===== src/rtl/rr_arb_pkg.sv =====
// Shared constants and state encoding for the round-robin decode arbiter.
package rr_arb_pkg;
    localparam int NUM_REQ      = 8;
    localparam int IDX_W        = 3;
    localparam int HOLD_W       = 8;
    localparam int HOLD_MAX_DEF = 15;

    typedef enum logic {IDLE, GRANT} state_t;
endpackage


===== src/rtl/grant_decoder.sv =====
// Combinational index-to-one-hot expansion with enable gate.
module grant_decoder
    import rr_arb_pkg::*;
(
    input  logic [IDX_W-1:0]   idx,
    input  logic               en,
    output logic [NUM_REQ-1:0] onehot
);
    always_comb begin
        onehot = '0;
        if (en) onehot[idx] = 1'b1;
    end
endmodule


===== src/rtl/rr_decode_arbiter.sv =====
// 8-way round-robin arbiter with registered one-hot grant.
// Optional hold watchdog compiled in by defining RR_ARB_TIMEOUT_EN.
module rr_decode_arbiter
    import rr_arb_pkg::*;
#(
    parameter int HOLD_MAX = HOLD_MAX_DEF
) (
    input  logic               clk,
    input  logic               rst_n,
    input  logic [NUM_REQ-1:0] req,
    input  logic               done,
    output logic [NUM_REQ-1:0] gnt,
    output logic [IDX_W-1:0]   gnt_idx,
    output logic               gnt_vld,
    output logic               timeout
);
    state_t             state_q, state_d;
    logic [IDX_W-1:0]   ptr_q, ptr_d;
    logic [IDX_W-1:0]   idx_d;
    logic               vld_d;
    logic [NUM_REQ-1:0] gnt_d;
    logic [IDX_W-1:0]   srch_idx;
    logic               rel;
    logic               expire;

    // Scan from the highest offset down so the lowest offset from ptr wins.
    always_comb begin
        logic [IDX_W-1:0] cand;
        srch_idx = ptr_q;
        for (int i = NUM_REQ - 1; i >= 0; i--) begin
            cand = ptr_q + IDX_W'(i);
            if (req[cand]) srch_idx = cand;
        end
    end

    assign rel = done | ~req[gnt_idx];

`ifdef RR_ARB_TIMEOUT_EN
    logic [HOLD_W-1:0] hold_q, hold_d;

    // Counter sits at zero in IDLE, so it starts from zero on entering GRANT.
    always_comb begin
        hold_d = '0;
        if (state_q == GRANT) hold_d = hold_q + HOLD_W'(1);
    end

    assign expire = (state_q == GRANT) && (hold_q == HOLD_W'(HOLD_MAX - 1));

    always_ff @(posedge clk or negedge rst_n) begin
        if (!rst_n) begin
            hold_q  <= '0;
            timeout <= 1'b0;
        end else begin
            hold_q  <= hold_d;
            timeout <= expire & ~rel;
        end
    end
`else
    assign expire  = 1'b0;
    assign timeout = 1'b0;
`endif

    always_comb begin
        state_d = state_q;
        ptr_d   = ptr_q;
        idx_d   = gnt_idx;
        vld_d   = gnt_vld;
        case (state_q)
            IDLE: begin
                if (|req) begin
                    state_d = GRANT;
                    idx_d   = srch_idx;
                    vld_d   = 1'b1;
                end
            end
            GRANT: begin
                if (rel || expire) begin
                    state_d = IDLE;
                    ptr_d   = gnt_idx + IDX_W'(1);
                    idx_d   = '0;
                    vld_d   = 1'b0;
                end
            end
            default: state_d = IDLE;
        endcase
    end

    grant_decoder u_dec (
        .idx    (idx_d),
        .en     (vld_d),
        .onehot (gnt_d)
    );

    always_ff @(posedge clk or negedge rst_n) begin
        if (!rst_n) begin
            state_q <= IDLE;
            ptr_q   <= '0;
            gnt_idx <= '0;
            gnt_vld <= 1'b0;
            gnt     <= '0;
        end else begin
            state_q <= state_d;
            ptr_q   <= ptr_d;
            gnt_idx <= idx_d;
            gnt_vld <= vld_d;
            gnt     <= gnt_d;
        end
    end
endmodule


===== config.mk =====
export PLATFORM = asap7
export DESIGN_NAME = rr_decode_arbiter
export DESIGN_NICKNAME = d
export VERILOG_FILES = /design/src/rtl/rr_arb_pkg.sv /design/src/rtl/grant_decoder.sv /design/src/rtl/rr_decode_arbiter.sv
export SDC_FILE = /design/constraint.sdc
export NUM_CORES = 1
export LEC_CHECK = 0
export BUFFER_PORTS_ARGS = -buffer_cell BUFx2_ASAP7_75t_R
export CAP_MARGIN = 20
export CORE_ASPECT_RATIO = 0.9
export CORE_MARGIN = 1
export CORE_UTILIZATION = 44
export CORNER = TC
export DETAILED_ROUTE_END_ITERATION = 8
export PLACE_DENSITY = 0.65
export SETUP_SLACK_MARGIN = 10.0
export SLEW_MARGIN = 40
export SYNTH_ARGS = -nofsm -noshare
export SYNTH_HDL_FRONTEND = slang
export SYNTH_SLANG_ARGS = --single-unit

===== constraint.sdc =====
# times in ps, capacitances in fF
create_clock -name clk -period 590 [get_ports clk]
set_input_delay 147.5 -clock clk [delete_from_list [all_inputs] [get_ports clk]]
set_output_delay 147.5 -clock clk [all_outputs]
set_load 10 [all_outputs]

==> flow_metrics.tcl, run 1 <==
set metrics [dict create \
    status "complete, no violations" \
    ant_nets 0 \
    drc 0 \
    worst_slew_pin_slew_ps 150.1 \
    cts_hold_buf 0 \
    dr.pass1.iters 3 \
    fmax_mhz 2293 \
    synth_area_per_cell_um2 0.1227 \
    grt_usage_pct 6.397 \
    finalSetupViolCount 0 \
    ir_worst_vdd_v 0.002295 \
    cts_root_buf "BUFx2" \
    cts_htree_levels 1 \
    setup_ws_ps 153.8 \
    synth_area_um2 23.81 \
    dp_hpwl_um 356.4 \
    nFillCells 290 \
    die_h_um 8.978 \
    cts_tree "built" \
    hold_path.class "reg2reg" \
    rsz0062_at_grt "false" \
    place_ws_ps 142.3 \
    clock_skew_ps 3.974 \
    ys_types 35 \
    fin_setup_tns_ps 0 \
    num_rows 25 \
    ioPinCount 24 \
    cts_buffers 3 \
    dieArea_um2 87.56 \
    leakagePower_nw 17.42 \
    stdcell_count 277 \
    start_util_pct 45.68 \
    overflow 0 \
    cellPowerDensity_nw_per_um2 16120 \
    most-common-layout-cells "INVx1, BUFx2, OA211x2, OR3x1, NAND2x1" \
    grt_max_degree 32 \
    portBuffers 22 \
    period_minus_slack_ps 436.2 \
    area_growth_pct 12.55 \
    grt_pass1_vias 1612 \
    vias_per_cell 6.632 \
    cp.arrival_ps 464 \
    drive_gt1_share_pct 36.56 \
    cp.required_ps 618 \
    core_area_um2 52.12 \
    place_congestion 0.5230 \
    max_slew_margin_pct 53.09 \
    cts_setup_buffers 0 \
    hold_viol 0 \
    worstPathMaxFanout 19 \
    num_vias 1837 \
    yosysSeqAreaShare_pct 25.47 \
    wl_per_cell_um 1.614 \
    ys_ff_latch 16 \
    cts_resized 0 \
    postRouteWirelength_um 447 \
    grt_first_pass_wirelength_um 731 \
    max-cap-violations 0 \
    postSynth.asyncResetShare_pct 100.0 \
    nNetsFinal 239 \
    synth-main-ff-cell "DFFASRHQNx1" \
    final_area_um2 26.80 \
    yosysWarnings 1 \
    r2r_slack_ps 154 \
    fin_hold_ws_ps 82.74 \
    clk_latency_ps 44 \
    end_kind "register" \
    cts.sinks 16 \
    slew_viol_final 0 \
    crit_type "reg2reg" \
    syn-instance-count 194 \
    die_w_um 9.753 \
    fin_crit_sh_pct 73.93 \
    placed_area_um2 26.40 \
    clock_path_buffers 2 \
    drt_iter0_drc 72 \
    clk_pin_slew_worst_paths_ps 28 \
    crit_path_start_kind "register" \
    dp.cells 273 \
    diodes 0 \
]
## layout make-up
| cell class | count | area [um^2] | share of cell area (%) |
|---|---|---|---|
| clock buffers | 4 | 0.3937 | 1.469 |
| multi-input cells | 138 | 15.06 | 56.20 |
| tie cells | 17 | 0.7436 | 2.775 |
| well taps | 50 | 1.458 | 5.441 |
| inverters | 29 | 1.385 | 5.169 |
| repair buffers | 23 | 1.691 | 6.311 |
| flip-flops and latches | 16 | 6.065 | 22.63 |
## power breakdown
| part | leakage [nW] | internal (W) | switching (W) |
|---|---|---|---|
| Clock | 0.443 | 0.0000109 | 0.0000101 |
| Sequential | 2.57 | 0.0000475 | 0.0000197 |
| Combinational | 14.4 | 0.000154 | 0.000190 |
| Total | 17.4 | 0.000212 | 0.000220 |
## path summary, 6_finish.rpt
| path | cells past startpoint | to | start |
|---|---|---|---|
| worst max register to register | 8 | gnt[4]$_DFF_PN0_ | ptr_q[0]$_DFFE_PN0P_ |
| max in group asynchronous | 1 | ptr_q[1]$_DFFE_PN0P_ | rst_n |
| worst min-delay path | 2 | state_q$_DFF_PN0_ | state_q$_DFF_PN0_ |
| worst max-delay path | 8 | gnt[4]$_DFF_PN0_ | ptr_q[0]$_DFFE_PN0P_ |
| worst min register to register | 2 | state_q$_DFF_PN0_ | state_q$_DFF_PN0_ |
| min in group asynchronous | 1 | gnt[1]$_DFF_PN0_ | rst_n |
## worst max-delay path, cell delays in order, from the launching register on
cell and delay (ps):
DFFASRHQNx1 123, INVx3 37, OA211x2 55, OR3x1 43, AND2x2 32, OR3x1 28, OA211x2 40, AOI211x1 27
AND3x1 30
## sequential cells by signal, indices dropped and copies added, names as in the netlist
| signal | count |
|---|---|
| ptr_q | 3 |
| gnt_vld | 1 |
| state_q | 1 |
| gnt | 8 |
| gnt_idx | 3 |
## cell families after synthesis
group,Yosys count,synth area share [%]
AND/OR/NAND/NOR,80,32.39
AO/OA/AOI/OAI,51,26.15
buffers and inverters,38,10.90
flip-flops,16,25.47
XOR/XNOR,7,4.715
other,2,0.3674
## cells in the mapped netlist (6+ instances only)
cell type,count,share of area (%)
OR3x1,18,6.6
NOR2x1,10,3.7
AND2x2,6,2.2
XNOR2x2,6,4.0
AO21x1,8,2.9
DFFASRHQNx1,16,25
INVx1,25,4.6
NAND2x1,17,6.2
OA211x2,20,9.8
OA21x2,8,3.4
AND3x1,8,2.9
## through the flow
stage	util, %	power [W]
finish	51.41	0.0004321
global route	51.41	0.0004488
CTS	51.41	0.0004316
detailed placement	50.66	0.0004107
global placement	50.66	0.0004125
floorplan	-	0.0003939
## routing by layer
layer	vias to the layer above	GRT usage (%)	routed length [um]
M2	1013	15.11	184
M7	-	0	0
M1	732	-	-
M3	83	12.66	216
M4	9	2.198	39
M5	0	0.8048	6
M6	0	0	0
(Power assumes the default switching activity.)
==> run 2, diff against run 1 <==
--- a/config.mk
+++ b/config.mk
@@ -12,7 +12,7 @@
 export CORE_UTILIZATION = 44
 export CORNER = TC
 export DETAILED_ROUTE_END_ITERATION = 8
-export PLACE_DENSITY = 0.65
+export PLACE_DENSITY = 0.68
 export SETUP_SLACK_MARGIN = 10.0
 export SLEW_MARGIN = 40
 export SYNTH_ARGS = -nofsm -noshare
==> constraint.sdc (replaced) <==
# times in ps, capacitances in fF
create_clock -name clk -period 350 [get_ports clk]
set_input_delay 87.5 -clock clk [delete_from_list [all_inputs] [get_ports clk]]
set_output_delay 87.5 -clock clk [all_outputs]
set_load 10 [all_outputs]
==> run 2 against run 1 <==
Compared with the run above:
- the run now ends with setup timing unresolved
- clock-buffer cell count unchanged
- sequential power up 41%
- core utilization grew 6.5 points
- critical path depth up 3
- setup slack lost 180 ps
- fmax increased by 15%
==> flow_metrics.tcl, run 2 (same netlist as run 1, synthesis figures left out) <==
set metrics [dict create \
    worstPathMaxFanout 7 \
    r2r_start "ptr_q[1]$_DFFE_PN0P_" \
    cts.sinks 16 \
    r2r_slack_ps -28 \
    overflow 0 \
    grt_max_degree 17 \
    wl_per_cell_um 1.592 \
    start_util_pct 45.68 \
    largest_registers "gnt: 8 flops, gnt_idx: 3 flops, ptr_q: 3 flops" \
    max_slew_margin_pct 78.20 \
    rsz0062_at_grt "true" \
    clock_skew_ps 3.651 \
    ir_worst_vdd_v 0.004318 \
    cts_hold_buf 0 \
    die_h_um 8.978 \
    placed_area_um2 29.28 \
    core_area_um2 52.12 \
    slew_viol_final 0 \
    postRouteWirelength_um 495 \
    cts_htree_levels 1 \
    fmax_mhz 2642 \
    regMostFlops "gnt" \
    diodes 0 \
    grt_first_pass_wirelength_um 805 \
    cts_root_buf "BUFx2" \
    place_ws_ps -30.52 \
    cp.required_ps 378 \
    nNetsFinal 273 \
    cellPowerDensity_nw_per_um2 28160 \
    ioPinCount 24 \
    final_area_um2 30.21 \
    dr.pass1.iters 3 \
    ff2ff_path_depth 11 \
    cts_tree "built" \
    ant_nets 0 \
    final-seq-area_um2 6.065 \
    layout_commonest_cell "BUFx3" \
    die_w_um 9.753 \
    place_congestion 0.5113 \
    crit_path_start_kind "register" \
    finalSetupViolCount 10 \
    grt_pass1_vias 1782 \
    drc 0 \
    largest_reg_flops 8 \
    vias_per_cell 6.434 \
    hold_path.class "in2async" \
    num_vias 2001 \
    cp.arrival_ps 406 \
    nFillCells 303 \
    p_total_w 0.0008506 \
    clk_pin_slew_worst_paths_ps 28 \
    clk_latency_ps 44 \
    area_growth_pct 26.88 \
    multi_input_area_um2 15.19 \
    leakagePower_nw 22.21 \
    dieArea_um2 87.56 \
    grt_usage_pct 7.085 \
    clock_path_buffers 2 \
    portBuffers 22 \
    r2r-end "gnt[3]$_DFF_PN0_" \
    status "finished, violations left" \
    crit_type "reg2reg" \
    setup_ws_ps -28.47 \
    drive_gt1_share_pct 45.59 \
    cts_buffers 3 \
    drt_iter0_drc 42 \
    fin_crit_sh_pct 108.1 \
    dp_hpwl_um 390.8 \
    worst_slew_pin_slew_ps 69.75 \
    most-common-layout-cells "BUFx3, BUFx2, INVx1, OA211x2, OR3x1" \
    period_minus_slack_ps 378.5 \
    max-cap-violations 0 \
    violations "setup timing" \
    num_rows 25 \
    end_kind "register" \
    hold_viol 0 \
]
-- run 2: cell count changes in the layout (fill, tap and decap cells not counted), sizes merged --
cell,previous run,this run
BUF,27,61
-- run 2: power breakdown --
part           leakage [nW]  switching, W  internal [W]
registers              2.57     0.0000147     0.0000800
clock network         0.443     0.0000169     0.0000183
logic                  19.2      0.000369      0.000352
-- run 2: worst max path at each step --
stage          slack [ps]            startpoint                to
2_1_floorplan         -13  gnt_idx[1]$_DFF_PN0_  gnt[3]$_DFF_PN0_
3_3_place_gp          -30                req[2]  gnt[1]$_DFF_PN0_
3_5_place_dp          -31                req[2]  gnt[1]$_DFF_PN0_
4_1_cts               -26  ptr_q[1]$_DFFE_PN0P_  gnt[6]$_DFF_PN0_
5_1_grt               -36  ptr_q[1]$_DFFE_PN0P_  gnt[3]$_DFF_PN0_
6_report              -28  ptr_q[1]$_DFFE_PN0P_  gnt[3]$_DFF_PN0_
-- run 2: through the flow --
| step | hold slack, ps | std cells | utilization (%) | setup TNS, ps |
|---|---|---|---|---|
| finish | 42.68 | 311 | 57.96 | -241.6 |
| global placement | 86.19 | 303 | 56.17 | -243.9 |
| global route | 42.33 | 311 | 57.96 | -312.9 |
| detailed placement | 86.32 | 303 | 56.17 | -245.6 |
| CTS | 44.12 | 310 | 57.79 | -228.2 |
| floorplan | 66.34 | 209 | - | -78.78 |
-- run 2: final cells by class --
| class | count | area share, % |
|---|---|---|
| multi-input cells | 138 | 50.29 |
| clock buffers | 4 | 1.303 |
| well taps | 50 | 4.826 |
| inverters | 29 | 4.681 |
| flip-flops and latches | 16 | 20.08 |
| tie cells | 17 | 2.461 |
| repair buffers | 57 | 16.36 |
-- run 2: worst max-delay path: stages, from the launching register on --
cell and delay, ps:
DFFASRHQNx1 77, BUFx6f 32, AND2x4 22, XNOR2x2 31, BUFx3 19, NOR3x1 14, OR4x1 37, AO211x2 27
AND3x1 18, OA31x2 33, INVx4 14, AND4x2 33
-- run 2: metal layers --
metal  track usage (%)  share of wire, %  wire length [um]  up-vias
M1                   -                 -                 -      800
M2               17.01                42               210     1101
M3               13.77                47               235       86
M4               2.152               7.5                37       14
M5               1.207               2.2                11        0
M6                   0                 0                 0        0
M7                   0                 0                 0        -
-- run 2: what timing repair did --
| action | 4_1_cts | 5_1_grt |
|---|---|---|
| resized for setup | 6 | 0 |
| cloned | 2 | 0 |
| setup buffers | 1 | 1 |
| endpoints found under the setup margin | 11 | 11 |
| pin swaps | 3 | 4 |
==> run 3, diff against run 2 <==
--- a/config.mk
+++ b/config.mk
@@ -12,7 +12,7 @@
 export CORE_UTILIZATION = 44
 export CORNER = TC
 export DETAILED_ROUTE_END_ITERATION = 8
-export PLACE_DENSITY = 0.68
+export PLACE_DENSITY_LB_ADDON = 0.05
 export SETUP_SLACK_MARGIN = 10.0
 export SLEW_MARGIN = 40
 export SYNTH_ARGS = -nofsm -noshare
==> run 3 against run 2 <==
Compared with the run above:
- the run still ends with setup timing unresolved
- non-clock buffer count is 5 lower
- setup slack worse by 1.1 ps
- fmax decreased by 0.28%
- sequential share of layout area is 0.42 points higher
- combinational power shrank 2%
- clock power is 1% higher
- routed wire length up 1.6%
- critical path depth unchanged
- critical path type unchanged
- largest power group unchanged
- highest routed layer unchanged
==> flow_metrics.tcl, run 3 (same netlist as run 1, synthesis figures left out) <==
set metrics [dict create \
    status "finished, violations left" \
    violations "setup timing" \
    crit_type "reg2reg" \
    end_kind "register" \
    fin_setup_tns_ps -256.2 \
    ant_nets 0 \
    area_growth_pct 24.31 \
    place_congestion 0.5428 \
    path_cells "BUFx6f -> AND2x2 -> XNOR2x2 -> BUFx3 -> NOR3x1 -> OR4x1 -> AO211x2 -> AND3x1 -> OA31x2 -> INVx4 -> AND4x2" \
    critPathSlowestCell "DFFASRHQNx1" \
    wl_m3_um 241 \
    max_slew_margin_pct 78.47 \
    cts.sinks 16 \
    ff2ff_path_depth 11 \
    portBuffers 22 \
    grt_first_pass_wirelength_um 812 \
    wl_per_cell_um 1.644 \
    dieArea_um2 87.56 \
    drt_iter0_drc 43 \
    period_minus_slack_ps 379.5 \
    crit_path_start_kind "register" \
    hold_viol 0 \
    rsz0062_at_grt "true" \
    vias_per_cell 6.474 \
    dr.pass1.iters 2 \
    cts_htree_levels 1 \
    setup_ws_ps -29.52 \
    worstPathMaxFanout 23 \
    die_w_um 9.753 \
    num_vias 1981 \
    core_area_um2 52.12 \
    nFillCells 301 \
    overflow 0 \
    regMostFlops "gnt" \
    worst_slew_pin_slew_ps 68.91 \
    start_util_pct 45.68 \
    largest_reg_flops 8 \
    cp.required_ps 377 \
    hold_path.class "in2async" \
    clk_latency_ps 44 \
    num_rows 25 \
    clock_path_buffers 2 \
    r2r_slack_ps -30 \
    fmax_mhz 2635 \
    grt_pass1_vias 1814 \
    route.m4.wl_um 54 \
    largest_registers "gnt: 8 flops, gnt_idx: 3 flops, ptr_q: 3 flops" \
    fin_crit_sh_pct 108.4 \
    nNetsFinal 268 \
    cts_hold_buf 0 \
    clk_pin_slew_worst_paths_ps 29 \
    cp.arrival_ps 407 \
    dp_hpwl_um 427.8 \
    cellPowerDensity_nw_per_um2 28070 \
    grt_usage_pct 7.086 \
    slew_viol_final 0 \
    finalSetupViolCount 11 \
    grt_max_degree 24 \
    layout_commonest_cell "BUFx3" \
    leakagePower_nw 21.43 \
    ir_worst_vdd_v 0.004544 \
    postRouteWirelength_um 503 \
    cts_buffers 3 \
    cts_root_buf "BUFx2" \
    r2r-end "gnt[7]$_DFF_PN0_" \
    cts_tree "built" \
    diodes 0 \
    drive_gt1_share_pct 44.14 \
    drc 0 \
    max-cap-violations 0 \
    die_h_um 8.978 \
    most-common-layout-cells "BUFx3, INVx1, BUFx2, OA211x2, OR3x1" \
    wl_m2_um 203 \
    cp_slowest_stage_delay_ps 64 \
    r2r_start "ptr_q[1]$_DFFE_PN0P_" \
    ioPinCount 24 \
    p_total_w 0.0008307 \
    clock_skew_ps 3.555 \
]
run 3: cell count changes in the layout (fill, tap and decap cells not counted):
cell / change
BUFx3: -3
AND2x2: +1
AND2x4: -1
BUFx2: -1
BUFx6f: -1
INVx3: +1
INVx4: -1
NOR2x1: +1
NOR2x2: -1
run 3: where the power goes:
group | total, W | internal (W) | switching [W]
clock | 0.0000357 | 0.0000184 | 0.0000173
sequential | 0.0000921 | 0.0000799 | 0.0000121
combinational | 0.000703 | 0.000338 | 0.000365
total | 0.000831 | 0.000436 | 0.000395
run 3: repair_timing:
action	in CTS	in global routing
hold endpoints to repair	0	0
setup buffers	0	0
gates resized for setup	1	0
setup endpoints to repair	11	11
pin swaps	0	2
run 3: worst max-delay path by stage:
stage | cells past startpoint | endpoint | slack, ps | from
final | 11 | gnt[7]$_DFF_PN0_ | -30 | ptr_q[1]$_DFFE_PN0P_
after CTS | 10 | gnt[5]$_DFF_PN0_ | -24 | ptr_q[1]$_DFFE_PN0P_
after floorplan | 9 | gnt[3]$_DFF_PN0_ | -13 | gnt_idx[1]$_DFF_PN0_
after global placement | 9 | gnt[3]$_DFF_PN0_ | -31 | req[2]
after global routing | 9 | gnt[6]$_DFF_PN0_ | -35 | ptr_q[1]$_DFFE_PN0P_
after detailed placement | 9 | gnt[3]$_DFF_PN0_ | -32 | req[2]
run 3: critical path: cells and delay by family (launching register included):
kind / cells / cell delay [ps]
and+or+nand+nor: 5 / 133
DFF: 1 / 64
buffers and inverters: 3 / 62
AOI/OAI and AO/OA: 2 / 61
xor gates and xnor gates: 1 / 33
run 3: cell type report:
| cell class | count | area [um^2] | share of cell area (%) |
|---|---|---|---|
| multi-input cells | 138 | 15.08 | 50.94 |
| flip-flops and latches | 16 | 6.065 | 20.49 |
| repair buffers | 52 | 4.461 | 15.07 |
| well taps | 50 | 1.458 | 4.926 |
| inverters | 29 | 1.400 | 4.729 |
| tie cells | 17 | 0.7436 | 2.512 |
| clock buffers | 4 | 0.3937 | 1.330 |
run 3: stage by stage:
stage | hold WS (ps) | utilization, % | setup slack [ps] | cells | area [um^2]
finish | 43.18 | 56.78 | -29.52 | 306 | 29.60
detailed placement | 85.76 | 56.00 | -31.88 | 302 | 29.19
global route | 44.44 | 56.78 | -35.18 | 306 | 29.60
global placement | 84.00 | 56.00 | -31.06 | 302 | 29.19
floorplan | 66.34 | - | -13.03 | 209 | 24.49
CTS | 44.62 | 56.78 | -23.53 | 306 | 29.60
run 3: layer usage:
| layer | vias up | share of wire [%] | GRT usage, % |
|---|---|---|---|
| M7 | - | 0 | 0 |
| M3 | 112 | 48 | 14.77 |
| M6 | 0 | 0 | 0 |
| M5 | 0 | 0.99 | 0.7042 |
| M1 | 790 | - | - |
| M2 | 1070 | 40 | 16.36 |
| M4 | 9 | 11 | 2.106 |
